This design was run with a modified .lib file in place of the original IHP SG13G2 PDK's. Gate delays, capacitances and power were changed (see the excerpt below), so these are not the results of the original IHP SG13G2. The PDK's .lef, .gds and wire RC files are unchanged.

**src/rtl/zmc_seq.sv**
```systemverilog
// zmc_seq: instruction sequencer for the zmc_comp datapath.
// It accepts one decoded instruction per handshake and latches its fields.
// It then sequences reg-file writes, flag updates, segment loads and external
// load/store requests from those latched fields. Multi-cycle waits are bounded
// by a timeout counter.
module zmc_seq #(
  parameter int DATA_WL    = 16,
  parameter int OP_WL      = 8,
  parameter int SEG_REG_WL = 4,
  parameter int ADR_REG_WL = 4,
  parameter int TMO_WL     = 4
) (
  input  logic                  clk,
  input  logic                  s_reset,
  input  logic                  instr_valid_in,
  output logic                  instr_ready_out,
  input  logic [3:0]            instr_opc_in,
  input  logic [ADR_REG_WL-1:0] instr_a_in,
  input  logic [ADR_REG_WL-1:0] instr_b_in,
  input  logic [OP_WL-1:0]      instr_alu_op_in,
  input  logic [DATA_WL-1:0]    instr_imm_in,
  input  logic                  alu_valid_in,
  input  logic                  ext_ack_in,
  output logic [ADR_REG_WL-1:0] a_adr_out,
  output logic [ADR_REG_WL-1:0] b_adr_out,
  output logic [OP_WL-1:0]      alu_op_out,
  output logic                  reg_file_we_out,
  output logic                  flag_reg_ce_out,
  output logic [1:0]            alu_mux_sel_out,
  output logic [DATA_WL-1:0]    data_instr_out,
  output logic [SEG_REG_WL-1:0] seg_reg_out,
  output logic                  seg_reg_load_out,
  output logic                  ext_rd_req_out,
  output logic                  ext_wr_req_out,
  output logic                  done_out,
  output logic                  err_out
);

  localparam logic [3:0] OPC_NOP = 4'd0;
  localparam logic [3:0] OPC_ALU = 4'd1;
  localparam logic [3:0] OPC_LDI = 4'd2;
  localparam logic [3:0] OPC_CMP = 4'd3;
  localparam logic [3:0] OPC_SEG = 4'd4;
  localparam logic [3:0] OPC_LDX = 4'd5;
  localparam logic [3:0] OPC_STX = 4'd6;

  localparam logic [1:0] MUX_IMM = 2'd1;
  localparam logic [1:0] MUX_ALU = 2'd2;
  localparam logic [1:0] MUX_EXT = 2'd3;

  // Last waiting cycle before giving up: 2**TMO_WL-1.
  localparam logic [TMO_WL-1:0] TMO_LIM = '1;

  typedef enum logic [2:0] {
    S_IDLE, S_EXEC, S_ALU_WAIT, S_EXT_RD, S_EXT_WR
  } state_t;

  typedef struct packed {
    logic [3:0]            opc;
    logic [ADR_REG_WL-1:0] a;
    logic [ADR_REG_WL-1:0] b;
    logic [OP_WL-1:0]      op;
    logic [DATA_WL-1:0]    imm;
  } instr_t;

  state_t              state_q, state_d;
  instr_t              instr_q, instr_d;
  logic [TMO_WL-1:0]   tmo_q, tmo_d;
  logic                tmo_hit;

  // State, latched instruction and timeout counter; reset clears everything.
  always_ff @(posedge clk) begin
    if (s_reset) begin
      state_q <= S_IDLE;
      instr_q <= '0;
      tmo_q   <= '0;
    end else begin
      state_q <= state_d;
      instr_q <= instr_d;
      tmo_q   <= tmo_d;
    end
  end

  assign tmo_hit = (tmo_q == TMO_LIM);

  // Next state and all control outputs from state plus latched fields.
  always_comb begin
    state_d          = state_q;
    instr_d          = instr_q;
    tmo_d            = tmo_q;
    instr_ready_out  = (state_q == S_IDLE);
    a_adr_out        = '0;
    b_adr_out        = '0;
    alu_op_out       = '0;
    reg_file_we_out  = 1'b0;
    flag_reg_ce_out  = 1'b0;
    alu_mux_sel_out  = '0;
    data_instr_out   = '0;
    seg_reg_out      = '0;
    seg_reg_load_out = 1'b0;
    ext_rd_req_out   = 1'b0;
    ext_wr_req_out   = 1'b0;
    done_out         = 1'b0;
    err_out          = 1'b0;

    case (state_q)
      S_IDLE: begin
        if (instr_valid_in) begin
          instr_d = '{opc: instr_opc_in, a: instr_a_in, b: instr_b_in,
                      op: instr_alu_op_in, imm: instr_imm_in};
          state_d = S_EXEC;
        end
      end

      S_EXEC: begin
        a_adr_out  = instr_q.a;
        b_adr_out  = instr_q.b;
        alu_op_out = instr_q.op;
        tmo_d      = '0;
        state_d    = S_IDLE;
        case (instr_q.opc)
          OPC_NOP: done_out = 1'b1;
          OPC_ALU: begin
            alu_mux_sel_out = MUX_ALU;
            reg_file_we_out = 1'b1;
            flag_reg_ce_out = 1'b1;
            if (instr_q.op[OP_WL-1]) state_d = S_ALU_WAIT;
            else                     done_out = 1'b1;
          end
          OPC_LDI: begin
            alu_mux_sel_out = MUX_IMM;
            data_instr_out  = instr_q.imm;
            reg_file_we_out = 1'b1;
            done_out        = 1'b1;
          end
          OPC_CMP: begin
            flag_reg_ce_out = 1'b1;
            done_out        = 1'b1;
          end
          OPC_SEG: begin
            seg_reg_out      = instr_q.b[SEG_REG_WL-1:0];
            seg_reg_load_out = 1'b1;
            done_out         = 1'b1;
          end
          OPC_LDX: state_d = S_EXT_RD;
          OPC_STX: state_d = S_EXT_WR;
          default: err_out = 1'b1;
        endcase
      end

      // Upper-word write of a long op; datapath forces a_adr LSB itself.
      S_ALU_WAIT: begin
        a_adr_out       = instr_q.a;
        b_adr_out       = instr_q.b;
        alu_op_out      = instr_q.op;
        alu_mux_sel_out = MUX_ALU;
        if (alu_valid_in) begin
          reg_file_we_out = 1'b1;
          done_out        = 1'b1;
          state_d         = S_IDLE;
        end else if (tmo_hit) begin
          alu_mux_sel_out = '0;
          err_out         = 1'b1;
          state_d         = S_IDLE;
        end else begin
          tmo_d = tmo_q + 1'b1;
        end
      end

      S_EXT_RD: begin
        a_adr_out = instr_q.a;
        b_adr_out = instr_q.b;
        if (ext_ack_in) begin
          ext_rd_req_out  = 1'b1;
          alu_mux_sel_out = MUX_EXT;
          reg_file_we_out = 1'b1;
          done_out        = 1'b1;
          state_d         = S_IDLE;
        end else if (tmo_hit) begin
          err_out = 1'b1;
          state_d = S_IDLE;
        end else begin
          ext_rd_req_out  = 1'b1;
          alu_mux_sel_out = MUX_EXT;
          tmo_d           = tmo_q + 1'b1;
        end
      end

      // a_adr selects which register feeds data_out during the store.
      S_EXT_WR: begin
        a_adr_out = instr_q.a;
        b_adr_out = instr_q.b;
        if (ext_ack_in) begin
          ext_wr_req_out = 1'b1;
          done_out       = 1'b1;
          state_d        = S_IDLE;
        end else if (tmo_hit) begin
          err_out = 1'b1;
          state_d = S_IDLE;
        end else begin
          ext_wr_req_out = 1'b1;
          tmo_d          = tmo_q + 1'b1;
        end
      end

      default: state_d = S_IDLE;
    endcase

    // A reset cycle aborts the instruction: no side effect may escape it.
    if (s_reset) begin
      reg_file_we_out  = 1'b0;
      flag_reg_ce_out  = 1'b0;
      seg_reg_load_out = 1'b0;
      ext_rd_req_out   = 1'b0;
      ext_wr_req_out   = 1'b0;
      done_out         = 1'b0;
      err_out          = 1'b0;
    end
  end

endmodule

```
**config.mk**
```make
export PLATFORM = ihp-sg13g2
export DESIGN_NAME = zmc_seq
export DESIGN_NICKNAME = d
export VERILOG_FILES = /design/src/rtl/zmc_seq.sv
export SDC_FILE = /design/constraint.sdc
export NUM_CORES = 1
export LEC_CHECK = 0
export BUFFER_PORTS_ARGS = -buffer_cell sg13g2_buf_2
export CAP_MARGIN = 20
export CORE_UTILIZATION = 33
export CTS_CLUSTER_DIAMETER = 200
export DETAILED_ROUTE_END_ITERATION = 12
export LIB_FILES = /design/modified/sg13g2_stdcell_typ_1p20V_25C.lib
export PLACE_DENSITY = 0.57
export RECOVER_POWER = 50
export SLEW_MARGIN = 10
export SYNTH_ARGS = -nofsm -noshare
export SYNTH_HDL_FRONTEND = slang
export SYNTH_SLANG_ARGS = --single-unit
```
**constraint.sdc**
```tcl
create_clock -name clk -period 1.4 [get_ports clk]
set_input_delay 0.14 -clock clk [delete_from_list [all_inputs] [get_ports clk]]
set_output_delay 0.14 -clock clk [all_outputs]
set_load 0.005 [all_outputs]
```
**ihp-sg13g2_excerpts/config.mk**
```make
# Some lines of ihp-sg13g2/config.mk
# The design's config.mk overrides what is set with ?=.
export DONT_USE_CELLS += \
sg13g2_lgcp_1 \
sg13g2_sighold \
sg13g2_slgcp_1 \
sg13g2_dfrbp_2
export IO_PLACER_V ?= Metal2
export IO_PLACER_H ?= Metal3
export MIN_ROUTING_LAYER    ?= Metal2
export MAX_ROUTING_LAYER    ?= Metal5
```
**ihp-sg13g2_excerpts/tech.lef**
```lef
# Some lines of ihp-sg13g2/lef/sg13g2_tech.lef
LAYER Metal1
  TYPE ROUTING ;
  DIRECTION HORIZONTAL ;
  PITCH 0.42 ;
  WIDTH 0.16 ;
END Metal1
LAYER Metal2
  TYPE ROUTING ;
  DIRECTION VERTICAL ;
  PITCH 0.48 ;
  WIDTH 0.20 ;
END Metal2
LAYER Metal3
  TYPE ROUTING ;
  DIRECTION HORIZONTAL ;
  PITCH 0.42 ;
  WIDTH 0.20 ;
END Metal3
LAYER Metal4
  TYPE ROUTING ;
  DIRECTION VERTICAL ;
  PITCH 0.48 ;
  WIDTH 0.20 ;
END Metal4
LAYER Metal5
  TYPE ROUTING ;
  DIRECTION HORIZONTAL ;
  PITCH 0.42 ;
  WIDTH 0.20 ;
END Metal5
# Some lines of ihp-sg13g2/lef/sg13g2_stdcell.lef
SITE CoreSite
  CLASS CORE ;
  SIZE 0.48 BY 3.78 ;
END CoreSite
```
**ihp-sg13g2_excerpts/setRC.tcl**
```tcl
# Some lines of ihp-sg13g2/setRC.tcl
# kohm/um and pF/um, for estimates until the routed wires are extracted.
set_layer_rc -layer Metal2 -resistance 2.53519E-03 -capacitance 1.69121E-04
set_layer_rc -layer Metal3 -resistance 1.54329E-03 -capacitance 1.82832E-04
set_layer_rc -layer Metal4 -resistance 6.31424E-04 -capacitance 1.66454E-04
set_layer_rc -layer Metal5 -resistance 6.84051E-04 -capacitance 8.57431E-05
set_wire_rc -signal -resistance 2.07259E-03 -capacitance 1.73072E-04
set_wire_rc -clock -resistance 2.48603E-03 -capacitance 1.44812E-04
```
**ihp-sg13g2_excerpts/modified/cells.lib**
```liberty
/* modified .lib (not the original values) */
/* Excerpt of the modified library that the flow read. It holds, for a selection of cell families,
   the type with the most instances after synthesis of run 1. Some cells of the worst setup path
   after synthesis of run 1 are included. Delay tables are given for some arcs of that path, cut to
   the rows and columns near its slews and loads. The other tables are samples, cut to their first
   index points. Other cells, attributes and tables are omitted. */
/* /design/modified/sg13g2_stdcell_typ_1p20V_25C.lib (modified) */
library (sg13g2_stdcell_typ_1p20V_25C) {
  delay_model : table_lookup;
  capacitive_load_unit (1,pf);
  leakage_power_unit : "1pW";
  time_unit : "1ns";
  voltage_unit : "1V";
  nom_voltage : 1.2;
  power_lut_template (POWER_7x7ds1) {
    variable_1 : input_transition_time;
    variable_2 : total_output_net_capacitance;
  }
  lu_table_template (TIMING_DELAY_7x7ds1) {
    variable_1 : input_net_transition;
    variable_2 : total_output_net_capacitance;
  }
  power_lut_template (passive_POWER_7x1ds1) {
    variable_1 : input_transition_time;
  }
  cell (sg13g2_a21oi_1) {
    area : 9.072;
    cell_leakage_power : 92.7264;
    pin (Y) {
      direction : "output";
      function : "!((A1*A2)+B1)";
      timing () {
        related_pin : "A2";
        timing_sense : negative_unate;
        timing_type : combinational;
        cell_rise (TIMING_DELAY_7x7ds1) {
          index_1 ("0.0186, 0.0966");
          index_2 ("0.001, 0.0234");
          values ( \
            "0.073627, 0.249844", \
            "0.111387, 0.294314" \
          );
        }
      }
      internal_power () {
        related_pin : "B1";
        rise_power (POWER_7x7ds1) {
          index_1 ("0.0186, 0.0966, 0.174");
          index_2 ("0.001, 0.0234, 0.039");
          values ( \
            "0.00359379, 0.00431083, 0.00424468", \
            "0.00349853, 0.00391202, 0.00398898", \
            "0.00374532, 0.00378934, 0.0038847" \
          );
        }
      }
    }
    pin (A1) {
      direction : "input";
      capacitance : 0.00352629;
      rise_capacitance : 0.00349353;
      fall_capacitance : 0.00355905;
    }
    pin (A2) {
      direction : "input";
      capacitance : 0.0035679;
      rise_capacitance : 0.00362211;
      fall_capacitance : 0.0035137;
    }
    pin (B1) {
      direction : "input";
      capacitance : 0.0033676;
      rise_capacitance : 0.0034501;
      fall_capacitance : 0.00328511;
    }
  }
  cell (sg13g2_and2_1) {
    area : 9.072;
    cell_leakage_power : 67.4289;
    pin (X) {
      direction : "output";
      function : "(A*B)";
      timing () {
        related_pin : "A";
        timing_sense : positive_unate;
        timing_type : combinational;
        cell_rise (TIMING_DELAY_7x7ds1) {
          index_1 ("0.0186, 0.0966");
          index_2 ("0.001, 0.0234, 0.039");
          values ( \
            "0.0934795, 0.190466, 0.252087", \
            "0.138867, 0.237225, 0.29874" \
          );
        }
      }
    }
    pin (A) {
      direction : "input";
      capacitance : 0.00246628;
      rise_capacitance : 0.00246804;
      fall_capacitance : 0.00246452;
    }
    pin (B) {
      direction : "input";
      capacitance : 0.00246004;
      rise_capacitance : 0.00251181;
      fall_capacitance : 0.00240826;
    }
  }
  cell (sg13g2_buf_1) {
    area : 7.2576;
    cell_leakage_power : 94.8726;
    pin (X) {
      direction : "output";
      function : "A";
    }
    pin (A) {
      direction : "input";
      capacitance : 0.00212759;
      rise_capacitance : 0.00215517;
      fall_capacitance : 0.00210001;
    }
  }
  cell (sg13g2_buf_16) {
    area : 45.36;
    pin (X) {
      direction : "output";
      function : "A";
      timing () {
        related_pin : "A";
        timing_sense : positive_unate;
        timing_type : combinational;
        cell_fall (TIMING_DELAY_7x7ds1) {
          index_1 ("0.0186, 0.0966, 0.174");
          index_2 ("0.001, 0.3744, 0.624");
          values ( \
            "0.0517608, 0.106239, 0.135556", \
            "0.0821287, 0.137668, 0.166913", \
            "0.102292, 0.159506, 0.188848" \
          );
        }
      }
    }
    pin (A) {
      direction : "input";
      capacitance : 0.0160269;
      rise_capacitance : 0.0162957;
      fall_capacitance : 0.0157582;
    }
  }
  cell (sg13g2_dfrbpq_1) {
    area : 48.9888;
    cell_leakage_power : 280.784;
    pin (Q) {
      direction : "output";
      function : "IQ";
      timing () {
        related_pin : "CLK";
        timing_sense : non_unate;
        timing_type : rising_edge;
        cell_fall (TIMING_DELAY_7x7ds1) {
          index_1 ("0.0186, 0.0966");
          index_2 ("0.001, 0.0234");
          values ( \
            "0.135771, 0.184024", \
            "0.168867, 0.217231" \
          );
        }
      }
    }
    pin (CLK) {
      direction : "input";
      capacitance : 0.00296356;
      rise_capacitance : 0.0031772;
      fall_capacitance : 0.0027143;
      internal_power () {
        rise_power (passive_POWER_7x1ds1) {
          index_1 ("0.0186, 0.0966");
          values ( \
            "0.0128143, 0.0123662" \
          );
        }
      }
    }
    pin (D) {
      direction : "input";
      capacitance : 0.00151899;
      rise_capacitance : 0.0015082;
      fall_capacitance : 0.0015298;
    }
    pin (RESET_B) {
      direction : "input";
      capacitance : 0.00544273;
      rise_capacitance : 0.00545335;
      fall_capacitance : 0.00543387;
    }
    ff (IQ,IQN) {
      clear : "RESET_B'";
      clocked_on : "CLK";
      next_state : "D";
    }
  }
  cell (sg13g2_inv_1) {
    area : 5.4432;
    cell_leakage_power : 44.1022;
    pin (Y) {
      direction : "output";
      function : "!(A)";
      timing () {
        related_pin : "A";
        timing_sense : negative_unate;
        timing_type : combinational;
        cell_rise (TIMING_DELAY_7x7ds1) {
          index_1 ("0.0186, 0.0966, 0.174");
          index_2 ("0.001, 0.0234");
          values ( \
            "0.0203591, 0.0840479", \
            "0.0394351, 0.126105", \
            "0.0489647, 0.15942" \
          );
        }
      }
    }
    pin (A) {
      direction : "input";
      capacitance : 0.00361299;
      rise_capacitance : 0.00367819;
      fall_capacitance : 0.00354779;
    }
  }
  cell (sg13g2_nand2_1) {
    area : 7.2576;
    cell_leakage_power : 42.2477;
    pin (Y) {
      direction : "output";
      function : "!(A*B)";
      internal_power () {
        related_pin : "B";
        rise_power (POWER_7x7ds1) {
          index_1 ("0.0186, 0.0966, 0.174");
          index_2 ("0.001, 0.0234");
          values ( \
            "0.00335676, 0.00361065", \
            "0.00309425, 0.0033764", \
            "0.00329445, 0.00327028" \
          );
        }
      }
    }
    pin (A) {
      direction : "input";
      capacitance : 0.00297251;
      rise_capacitance : 0.00301547;
      fall_capacitance : 0.00292955;
    }
    pin (B) {
      direction : "input";
      capacitance : 0.00306746;
      rise_capacitance : 0.00318891;
      fall_capacitance : 0.00294601;
    }
  }
  cell (sg13g2_nand4_1) {
    area : 10.8864;
    pin (Y) {
      direction : "output";
      function : "!(A*B*C*D)";
      timing () {
        related_pin : "A";
        timing_sense : negative_unate;
        timing_type : combinational;
        cell_fall (TIMING_DELAY_7x7ds1) {
          index_1 ("0.174, 0.3294");
          index_2 ("0.001, 0.0234");
          values ( \
            "0.116958, 0.348157", \
            "0.147275, 0.417248" \
          );
        }
      }
    }
    pin (A) {
      direction : "input";
      capacitance : 0.00295716;
      rise_capacitance : 0.00298954;
      fall_capacitance : 0.00292477;
    }
    pin (B) {
      direction : "input";
      capacitance : 0.00310065;
      rise_capacitance : 0.00320019;
      fall_capacitance : 0.0030011;
    }
    pin (C) {
      direction : "input";
      capacitance : 0.00311994;
      rise_capacitance : 0.00323257;
      fall_capacitance : 0.00300731;
    }
    pin (D) {
      direction : "input";
      capacitance : 0.00308932;
      rise_capacitance : 0.00321491;
      fall_capacitance : 0.00296374;
    }
  }
  cell (sg13g2_nor2_1) {
    area : 7.2576;
    cell_leakage_power : 54.7295;
    pin (Y) {
      direction : "output";
      function : "!(A+B)";
    }
    pin (A) {
      direction : "input";
      capacitance : 0.003588;
      rise_capacitance : 0.00355437;
      fall_capacitance : 0.00362163;
    }
    pin (B) {
      direction : "input";
      capacitance : 0.00344449;
      rise_capacitance : 0.00353147;
      fall_capacitance : 0.0033575;
    }
  }
  cell (sg13g2_nor2_2) {
    area : 10.8864;
    pin (Y) {
      direction : "output";
      function : "!(A+B)";
      timing () {
        related_pin : "A";
        timing_sense : negative_unate;
        timing_type : combinational;
        cell_rise (TIMING_DELAY_7x7ds1) {
          index_1 ("0.0186, 0.0966, 0.174");
          index_2 ("0.001, 0.0234");
          values ( \
            "0.0319096, 0.0860244", \
            "0.0508098, 0.110887", \
            "0.0604182, 0.130191" \
          );
        }
      }
    }
    pin (A) {
      direction : "input";
      capacitance : 0.00684792;
      rise_capacitance : 0.00679397;
      fall_capacitance : 0.00690187;
    }
    pin (B) {
      direction : "input";
      capacitance : 0.0066131;
      rise_capacitance : 0.00678632;
      fall_capacitance : 0.00643986;
    }
  }
  cell (sg13g2_o21ai_1) {
    area : 9.072;
    cell_leakage_power : 92.4472;
    pin (Y) {
      direction : "output";
      function : "!((A1+A2)*B1)";
      timing () {
        related_pin : "A1";
        timing_sense : negative_unate;
        timing_type : combinational;
        cell_rise (TIMING_DELAY_7x7ds1) {
          index_1 ("0.0186, 0.0966, 0.174");
          index_2 ("0.001, 0.0234");
          values ( \
            "0.0748625, 0.250462", \
            "0.10679, 0.286756", \
            "0.12755, 0.317817" \
          );
        }
      }
    }
    pin (A1) {
      direction : "input";
      capacitance : 0.0034727;
      rise_capacitance : 0.00356811;
      fall_capacitance : 0.00337729;
    }
    pin (A2) {
      direction : "input";
      capacitance : 0.00344082;
      rise_capacitance : 0.00363337;
      fall_capacitance : 0.00324827;
    }
    pin (B1) {
      direction : "input";
      capacitance : 0.00330592;
      rise_capacitance : 0.00339861;
      fall_capacitance : 0.00321323;
    }
  }
  cell (sg13g2_or4_1) {
    area : 14.5152;
    cell_leakage_power : 57.0901;
    pin (X) {
      direction : "output";
      function : "(A+B+C+D)";
      timing () {
        related_pin : "D";
        timing_sense : positive_unate;
        timing_type : combinational;
        cell_fall (TIMING_DELAY_7x7ds1) {
          index_1 ("0.174, 0.3294, 0.6408");
          index_2 ("0.001, 0.0234");
          values ( \
            "0.179115, 0.261342", \
            "0.215041, 0.298745", \
            "0.267411, 0.355105" \
          );
        }
      }
    }
    pin (A) {
      direction : "input";
      capacitance : 0.00253609;
      rise_capacitance : 0.002549;
      fall_capacitance : 0.00252319;
    }
    pin (B) {
      direction : "input";
      capacitance : 0.00244721;
      rise_capacitance : 0.00248161;
      fall_capacitance : 0.00241282;
    }
    pin (C) {
      direction : "input";
      capacitance : 0.0024151;
      rise_capacitance : 0.00246506;
      fall_capacitance : 0.00236515;
    }
    pin (D) {
      direction : "input";
      capacitance : 0.00233464;
      rise_capacitance : 0.00243684;
      fall_capacitance : 0.00223245;
    }
  }
  cell (sg13g2_tiehi) {
    area : 7.2576;
    cell_leakage_power : 41.2269;
    pin (L_HI) {
      direction : "output";
      function : "1";
    }
  }
  cell (sg13g2_xnor2_1) {
    area : 14.5152;
    cell_leakage_power : 173.343;
    pin (Y) {
      direction : "output";
      function : "!(A^B)";
      timing () {
        related_pin : "B";
        timing_sense : non_unate;
        timing_type : combinational;
        cell_rise (TIMING_DELAY_7x7ds1) {
          index_1 ("0.0186, 0.0966");
          index_2 ("0.001, 0.0234, 0.039");
          values ( \
            "0.0575108, 0.219856, 0.329684", \
            "0.0920357, 0.263792, 0.373974" \
          );
        }
      }
    }
    pin (A) {
      direction : "input";
      capacitance : 0.00657749;
      rise_capacitance : 0.00661633;
      fall_capacitance : 0.00653866;
    }
    pin (B) {
      direction : "input";
      capacitance : 0.00595332;
      rise_capacitance : 0.00597824;
      fall_capacitance : 0.0059284;
    }
  }
}
```
Results with the modified .lib:
==> Cells and area after synthesis of run 1, for the excerpt's cell types <==
{ "synth_cell_usage": {"columns": ["lib_cell", "count", "total_area_um2"], "rows": [
  ["nand2_1", 81, 587.9],
  ["a21oi_1", 47, 426.4],
  ["and2_1", 44, 399.2],
  ["dfrbpq_1", 43, 2106.5],
  ["buf_1", 15, 108.9],
  ["nor2_1", 10, 72.6],
  ["o21ai_1", 8, 72.6],
  ["inv_1", 5, 27.2],
  ["or4_1", 2, 29.0],
  ["nand4_1", 2, 21.8],
  ["buf_16", 1, 45.4],
  ["xnor2_1", 1, 14.5],
  ["nor2_2", 1, 10.9],
  ["tiehi", 1, 7.3],
  ["other types (11)", 32, 317.4],
  ["all cells", 293, 4247.4]
]} }

==> Cell delays on the worst setup path before layout of run 1 <==
OpenSTA, ideal clock, no wires.
{ "synth_path_start": {"path_type": "register -> register", "launch_clock_arrival_ns": 0.0000} }
{ "synth_path_arcs": {"columns": ["lib_cell", "arc", "edges", "input_slew_ns", "fanout", "load_pF", "arc_delay_ns", "out_arrival_ns"], "rows": [
  ["dfrbpq_1", "CLK -> Q", "rise -> fall", 0.0000, 1, 0.0158, 0.1596, 0.1596],
  ["buf_16", "A -> X", "fall -> fall", 0.0500, 9, 0.0315, 0.0685, 0.2281],
  ["nor2_2", "A -> Y", "fall -> rise", 0.0188, 4, 0.0153, 0.0665, 0.2946],
  ["xnor2_1", "B -> Y", "rise -> rise", 0.0698, 9, 0.0231, 0.2463, 0.5409],
  ["nand4_1", "A -> Y", "rise -> fall", 0.2664, 7, 0.0200, 0.3501, 0.8910],
  ["or4_1", "D -> X", "fall -> fall", 0.3174, 1, 0.0035, 0.2216, 1.1127],
  ["a21oi_1", "A2 -> Y", "fall -> rise", 0.0462, 1, 0.0015, 0.0910, 1.2037]
]} }
{ "synth_path_end": {"t_arrival_ns": 1.2037, "t_required_ns": 1.2838, "path_slack_ns": 0.0801} }

Results with the modified .lib:
==> run metrics, run 1 <==
Avg Inst Size Synth 14.5 sq um; Rows 29; core area roughly 12,000 sq um; Num CTS Buffers 9; slowest CP cell and2_2; top-level I/O count slightly below 90; largest net degree at the start of global routing 9; Fill cells around 800; GRT Resource Usage Total 6.19%; total power approximately 3000 uW; tap cells 0; slowest stage delay, CP 0.21 ns; endpoints failing setup 0; worst slew pin tran between 0.2 and 0.3 ns; buffer depth of the longest clock path 2; status completed; Initial DRC Count approximately 100; vias in the first global route about 2,500; global-route wire length before repair about 15 mm; final WL approximately 9.8 mm; Worst Path Buf+Inv 1; post-synth top area cell dfrbpq_1; max-fanout violation count 0; clock root buffer buf_4; Starting Density 34.4%; WL per Instance ~22 microns; Post-route DRC 0; Worst Setup End Kind output pin; # diodes 0; router iterations before antenna repair 4; Via-to-Cell Ratio 5.01; delay-heaviest family, CP simple AND/OR/NAND/NOR gates; VDD IR max between 9 and 10 mV; final-stage net count a little under 500; Seq/Total Area, Yosys around half; critical path required time 1.26 ns; total number of vias ~2,300; DP Wirelength between 7 and 8 mm; H-tree levels 3; Routed Antenna Nets 0; main area contributors after synthesis dfrbpq_1, nand2_1, a21oi_1; Cell Area, Synth 4250 sq um; fin crit share a little over nine tenths; Yosys warning count 1; PD cells roughly 520 nW/um^2; minimum clock period 1.34 ns; Layout Skew 0.00420 ns; Clock Pin Slew Worst Setup and Hold Paths 0.04 ns; top cell type's share of synthesized area just under 50%; kind of critical path flop to output pin; Slew Limit Headroom between 80% and 90%; most frequent cells after synthesis nand2_1, a21oi_1, and2_1; Die X between 100 and 150 microns; CP arrival approximately 1.2 ns; clk sinks 43; CTS tree done; maximum clock frequency about 0.75 GHz; Maximum Capacitance Violations 0; Clock Latency Late Sink about 0.19 ns; Final WS setup around 0.063 ns; Crit Path Max Fanout 5; die area approximately 22,000 sq um; Leak Pwr about 0.31 uW; most used cell, CP and2_1; RSZ-0062 raised after global routing true; min-delay worst type input port to flop; count leader, synth nand2_1; Slew Limit Fails 0; cells after synthesis a little under 300; Layout area overhead 35.4%; GR Overflow Total 0; Synth Register Bits 43; worst hold slack approximately 0.12 ns; ordered cell list for the critical path nand2b_2 -> nor3_2 -> and2_1 -> and2_2 -> and2_1 -> buf_2; CTS Hold Buffers Added 0; gpl congestion 0.519; fraction of layout cells with a size suffix above 1 a little over a quarter; initial antenna violation count 0; Setup crit start kind flop; Die Y around 150 microns; Hold Fails Final Rpt 0; pre-CTS WS between 0.07 and 0.08 ns; synth unique cells 25; port bufs 86; ys flop type dfrbpq_1
## worst reg2reg max path: stages (launching register included)
cell      delay, ns
dfrbpq_1       0.20
buf_4          0.10
and2_1         0.11
a22oi_1        0.16
nand4_1        0.16
buf_1          0.12
or4_1          0.16
a21oi_1        0.11
## sequential cells by signal, indices dropped and copies added (netlist names)
register / flops
instr_q: 36
tmo_q: 4
state_q: 3
## cell type report
class                   instances  area (sq um)  share of cell area, %
flip-flops and latches         43          2110                   36.7
inverters                       5          27.2                  0.473
tie cells                      43           312                   5.43
multi-input cells             228          2000                   34.7
clock buffers                  14           203                   3.53
repair buffers                124          1100                   19.2
## layer usage
metal   track usage [%]  vias up  share of wire [%]  wire length [microns]
Metal1                -     1278                  -                      -
Metal3             10.2       12                 47                   4600
Metal4                0        0               0.45                     44
Metal5                0        -                  0                      0
Metal2             15.0     1000                 53                   5210
## power breakdown
group	switching, uW	total (uW)	internal, uW
logic	152	290	138
clock network	303	658	354
registers	26.6	2050	2020
total	482	3000	2510
## per-stage QoR
step	setup TNS (ns)	util, %	std cells	cell area [sq um]
floorplan	0	-	335	4550
global placement	0	44.0	436	5440
detailed placement	0	44.0	436	5440
CTS	-0.0983	45.7	451	5650
global route	-0.280	46.5	457	5750
finish	0	46.5	457	5750
## path summary, 6_finish.rpt
check	from	slack, ns	end	cells past startpoint
max	state_q[1]	0.06	seg_reg_out[2]	6
min	s_reset	0.12	tmo_q[0]	2
max reg2reg	state_q[2]	0.15	tmo_q[2]	7
min reg2reg	instr_q[20]	0.30	instr_q[20]	2
## cell families after synthesis
group,share of synthesized area [%]
compound gates,13.4
xor+xnor,0.342
buf+inv,4.27
flops,49.6
other cells,0.171
simple gates,32.2
## timing repair
action / 4_1_cts / 5_1_grt
endpoints found under the hold margin: 0 / 0
setup buffers: 1 / 6
gates resized for setup: 2 / 10
endpoints found under the setup margin: 15 / 28
pin swaps: 1 / 9
## placed cells by master (no fill, tap or decap)
cell type  count
and2_2         2
a21o_1         1
buf_2         91
nand2b_1       5
nor2b_1        8
inv_1          5
nand2_1       80
nand2_2        1
nand3_1        3
buf_4         17
a21oi_2        2
nor2_1        10
nor2b_2        1
o21ai_1        8
dfrbpq_1      42
nand2b_2       1
nor3_2         1
tiehi         43
a221oi_1       1
nor2_2         1
nand4_1        2
nor4_2         1
or4_1          2
a22oi_1        4
or2_1          1
buf_8          1
buf_1         29
and2_1        42
a21oi_1       45
and4_1         1
dfrbpq_2       1
nor3_1         3
xnor2_1        1
and3_1         1
(Power assumes the default switching activity.)
==> run 2: changes to the inputs <==
- clock period: 1.4 -> 1.2 ns (I/O delays scaled with it)
Results with the modified .lib:
==> run metrics, run 2 (synthesized netlist as in run 1, its figures left out) <==
Setup crit start kind flop; fin crit share 107%; most frequent cells in the layout buf_2, nand2_1, tiehi; violated checks negative setup slack; port bufs 86 (unchanged); DP Wirelength 8.17 mm (+4.6%); pre-CTS WS 0.0585 ns (-0.0173 ns); global-route wire length before repair 16.0 mm (+5.8%); min-delay worst type input port to flop; Leak Pwr 0.296 uW (-3.7%); CTS tree done; critical path required time 1.08 ns (-0.18 ns); Largest regs instr_q: 36 flops, tmo_q: 4 flops, state_q: 3 flops; PD cells 581 nW/um^2 (+12%); final WL 10.3 mm (+4.5%); final-stage net count 515 (+4.0%); Crit Path Max Fanout 5 (unchanged); max-fanout violation count 0 (unchanged); ordered cell list for the critical path nand2b_1 -> buf_1 -> nor3_2 -> and2_1 -> and2_2 -> and2_1 -> buf_2; slowest CP cell and2_2; router iterations before antenna repair 4 (unchanged); Final WS setup -0.0898 ns (-0.153 ns); Layout Skew 0.00294 ns (-0.00126 ns); endpoints failing setup 22 (+22); Die Y 148 microns (unchanged); # diodes 0 (unchanged); core area 12,400 sq um (unchanged); total power 3520 uW (+18%); fin util 49.0% (+2.5 points); tap cells 0 (unchanged); total number of vias 2,327 (+1.6%); largest net degree at the start of global routing 9 (unchanged); status complete, but fails checks; Hold Fails Final Rpt 0 (unchanged); Initial DRC Count 116 (+13%); Num CTS Buffers 9 (unchanged); initial antenna violation count 0 (unchanged); fraction of layout cells with a size suffix above 1 29.6% (+3.3 points); Post-route DRC 0 (unchanged); RSZ-0062 raised after global routing true; gpl congestion 0.530 (+2.1%); Worst Setup End Kind output pin; minimum clock period 1.29 ns; Clock Pin Slew Worst Setup and Hold Paths 0.04 ns (about the same); Slew Limit Fails 0 (unchanged); kind of critical path flop to output pin; Routed Antenna Nets 0 (unchanged); WL per Instance 21.6 microns (+0.14%); Maximum Capacitance Violations 0 (unchanged); clk sinks 43 (unchanged); max reg flops 36 (unchanged); buffer depth of the longest clock path 2 (unchanged); most used cell, CP and2_1; top-level I/O count 87 (unchanged); Slew Limit Headroom 92.1% (+2.8 points); Starting Density 34.4% (unchanged); clock root buffer buf_4; GR Overflow Total 0 (unchanged); commonest non-fill, non-tap cell in the layout buf_2; Rows 29 (unchanged); H-tree levels 3 (unchanged); die area 22,000 sq um (unchanged); GRT Resource Usage Total 6.44% (+0.25 points); Via-to-Cell Ratio 4.88 (-2.6%); maximum clock frequency 0.775 GHz; slowest stage delay, CP 0.20 ns (about the same); VDD IR max 16.5 mV (+70%); worst slew pin tran 0.198 ns (-0.0701 ns); CP arrival 1.17 ns (-0.03 ns); Clock Latency Late Sink 0.18 ns (about the same); most flop-heavy register instr_q; Layout area overhead 42.8%; Die X 148 microns (unchanged); vias in the first global route 2,568 (+4.6%)
[run 2: changes by cell type in the layout (fill, tap and decap cells not counted), sizes merged]
cell  before  now
buf      138  158
[run 2: repair_timing]
item	in CTS	in global routing
endpoints found under the hold margin	0	0
endpoints found under the setup margin	36	45
hold buffers	0	0
pin swaps	17	23
setup buffers	8	7
gates resized for setup	17	24
[run 2: layout make-up]
cell class	count	area (sq um)
clock buffer	14	203
tie	43	312
multi-input combinational	228	2020
timing repair buffer	144	1380
inverter	5	32.7
sequential	43	2110
fill	782	6300
[run 2: critical path, delay by kind of cell (launching register included)]
| kind | cells | cell delay [ns] |
|---|---|---|
| and+or+nand+nor | 5 | 0.68 |
| DFF | 1 | 0.17 |
| buffers and inverters | 2 | 0.14 |
[run 2: layer usage]
layer / GRT usage [%] / part of all wire [%] / wire [microns] / up-vias
Metal5: 0 / 0 / 0 / -
Metal3: 10.6 / 45 / 4630 / 18
Metal4: 0 / 0.53 / 55 / 0
Metal1: - / - / - / 1317
Metal2: 15.7 / 55 / 5610 / 992
[run 2: worst paths after layout]
kind	from	end	slack, ns	cells after the start
setup / recovery	state_q[1]	seg_reg_out[1]	-0.09	7
hold / removal	s_reset	tmo_q[0]	0.10	2
setup reg to reg	state_q[1]	tmo_q[2]	0	9
hold reg to reg	instr_q[8]	instr_q[8]	0.30	2
[run 2: power by group]
part           total (uW)  internal [uW]  switching, uW
combinational         374            186            188
sequential           2390           2360           29.2
clock                 761            413            348
total                3520           2960            565
[run 2: through the flow]
stage	setup TNS, ns	instances	instance area, sq um	hold slack, ns
finish	-0.989	477	6060	0.104
global placement	0	449	5560	0.287
floorplan	-0.332	335	4570	0.246
detailed placement	0	449	5560	0.295
CTS	-1.55	471	5900	0.0996
global route	-3.61	477	6060	0.0926
==> run 3: changes to the inputs <==
- ABC_AREA: unset -> 1
Results with the modified .lib:
==> run metrics, run 3 <==
status completed; Rows 30 (+3.4%); clock root buffer buf_4; fraction of layout cells with a size suffix above 1 29.7% (+0.16 points); Via-to-Cell Ratio 4.70 (-3.6%); ordered cell list for the critical path inv_4 -> nor3_2 -> nand2b_2 -> buf_2 -> nor3_2 -> inv_2 -> buf_1 -> nand3b_1 -> buf_2; endpoints failing setup 0 (-100%); top-level I/O count 87 (unchanged); Synth Register Bits 43 (unchanged); Layout area overhead 36.5%; worst hold slack 0.0868 ns (-0.0170 ns); Largest regs instr_q: 36 flops, tmo_q: 4 flops, state_q: 3 flops; final WL 9.99 mm (-2.9%); Clock Latency Late Sink 0.19 ns (about the same); Slew Limit Fails 0 (unchanged); r2r setup slk 0.06 ns (+0.06 ns); main area contributors after synthesis dfrbpq_1, nor2_1, nor3_1; fin crit share 95.7% (-12 points); count leader, synth nor2_1; Final WS setup 0.0519 ns (+0.142 ns); Cell Area, Synth 4380 sq um (+3.2%); worst slew pin tran 0.170 ns (-0.0273 ns); minimum clock period 1.15 ns (-0.142 ns); CTS tree done; largest net degree at the start of global routing 9 (unchanged); slowest stage delay, CP 0.19 ns (about the same); H-tree levels 3 (unchanged); core area 13,000 sq um (+5.2%); # diodes 0 (unchanged); top cell type's share of synthesized area 48.1% (-1.5 points); Layout Skew 0.00977 ns (+0.00684 ns); Leak Pwr 0.321 uW (+8.4%); final-stage net count 536 (+4.1%); PD cells 616 nW/um^2 (+6.1%); most frequent cells in the layout nor2_1, buf_2, nor3_1; Slew Limit Headroom 93.2% (+1.1 points); VDD IR max 6.14 mV (-63%); Crit Path Max Fanout 3 (-2); DP Wirelength 7.90 mm (-3.4%); Starting Density 33.7% (-0.65 points); GR Overflow Total 0 (unchanged); Avg Inst Size Synth 13.6 sq um (-6.1%); most flop-heavy register instr_q; slowest CP cell dfrbpq_2; WL per Instance 20.1 microns (-7.0%); Clock Pin Slew Worst Setup and Hold Paths 0.05 ns (about the same); most frequent cells after synthesis nor2_1, nor3_1, dfrbpq_1; total number of vias 2,343 (+0.69%); buffer depth of the longest clock path 2 (unchanged); GRT Resource Usage Total 5.91% (-0.52 points); tap cells 0 (unchanged); post-synth top area cell dfrbpq_1; Maximum Capacitance Violations 0 (unchanged); Multi-input gate area 2000 sq um (-1.1%); Num CTS Buffers 9 (unchanged); ys flop type dfrbpq_1; Seq/Total Area, Yosys 48.1% (-1.5 points); kind of critical path flop to output pin; Post-route DRC 0 (unchanged); Setup crit start kind flop; vias in the first global route 2,521 (-1.8%); maximum clock frequency 0.871 GHz (+12%); Fill cells 867 (+11%); Worst Setup End Kind output pin; gpl congestion 0.494 (-6.9%); port bufs 86 (unchanged); die area 22,600 sq um (+2.4%); max reg flops 36 (unchanged); clk sinks 43 (unchanged); CP arrival 1.03 ns (-0.14 ns); Routed Antenna Nets 0 (unchanged); Die Y 150 microns (+1.2%); initial antenna violation count 0 (unchanged); commonest non-fill, non-tap cell in the layout nor2_1; router iterations before antenna repair 4 (unchanged); cells after synthesis 322 (+9.9%); Hold Fails Final Rpt 0 (unchanged); Yosys warning count 1 (unchanged); critical path required time 1.08 ns (about the same); Initial DRC Count 90 (-22%); pre-CTS WS 0.144 ns (+0.0857 ns); global-route wire length before repair 15.0 mm (-6.3%); max-fanout violation count 0 (unchanged); Die X 150 microns (+1.2%); synth unique cells 25 (unchanged); register area 2120 sq um (+0.26%); min-delay worst type input port to flop
-- run 3: cell types whose count changed in the layout (fill, tap and decap cells not counted), sizes merged, moves of 5 or more --
cell | before | now
nor2 | 11 | 119
buf | 158 | 147
nand2b | 6 | 1
nor3 | 4 | 53
nor2b | 9 | 36
nand2 | 81 | 10
and2 | 44 | 0
inv | 5 | 35
a21oi | 47 | 3
o21ai | 8 | 2
-- run 3: kinds of logic (layout without fill, tap and decap cells) --
group / Yosys count / count (layout) / synth area share (%)
buffers and inverters: 48 / 182 / 7.33
DFF: 43 / 43 / 48.1
and+or+nand+nor: 223 / 223 / 42.8
AOI/OAI and AO/OA: 6 / 6 / 1.28
other: 1 / 43 / 0.166
xor gates and xnor gates: 1 / 1 / 0.331
-- run 3: stage by stage --
step           utilization, %  cells  power [uW]  area (sq um)  TNS [ns]
2_1_floorplan               -    364        2780          4690         0
3_3_place_gp             42.7    464        2920          5560         0
3_5_place_dp             42.7    464        2930          5560         0
4_1_cts                  44.6    480        3710          5800         0
5_1_grt                  46.0    498        3840          5980    -0.354
6_report                 46.0    498        3690          5980         0
-- run 3: final timing paths --
path                        endpoint             from  depth (start not counted)
hold / removal            instr_q[7]  instr_imm_in[7]                          3
setup reg to reg            tmo_q[3]         tmo_q[0]                         15
setup / recovery  alu_mux_sel_out[1]       state_q[0]                          9
hold reg to reg          instr_q[28]      instr_q[28]                          2
-- run 3: what timing repair did --
item,CTS,global route
setup buffers,2,18
pin swaps,1,6
hold buffers,0,0
resized for setup,8,16
endpoints found under the hold margin,0,0
endpoints found under the setup margin,27,32
-- run 3: worst max-delay path: cells and delay by family (launching register included) --
family        cells  cell delay, ns
buf+inv           5            0.32
simple gates      4            0.35
flops             1            0.19
-- run 3: cell type report --
class,count,area share (%)
inverters,35,3.55
clock buffers,14,3.40
flip-flops and latches,43,35.4
repair buffers,133,19.0
multi-input cells,230,33.4
tie cells,43,5.22
-- run 3: power by group --
part | internal, uW | switching [uW] | total (uW)
Combinational | 250 | 219 | 469
Clock | 413 | 358 | 771
Sequential | 2400 | 45.3 | 2450
-- run 3: layer usage --
layer | GRT usage, % | routed length (microns) | vias up
Metal5 | 0 | 5 | -
Metal4 | 0 | 187 | 2
Metal3 | 9.39 | 4250 | 30
Metal2 | 14.9 | 5550 | 974
Metal1 | - | - | 1337
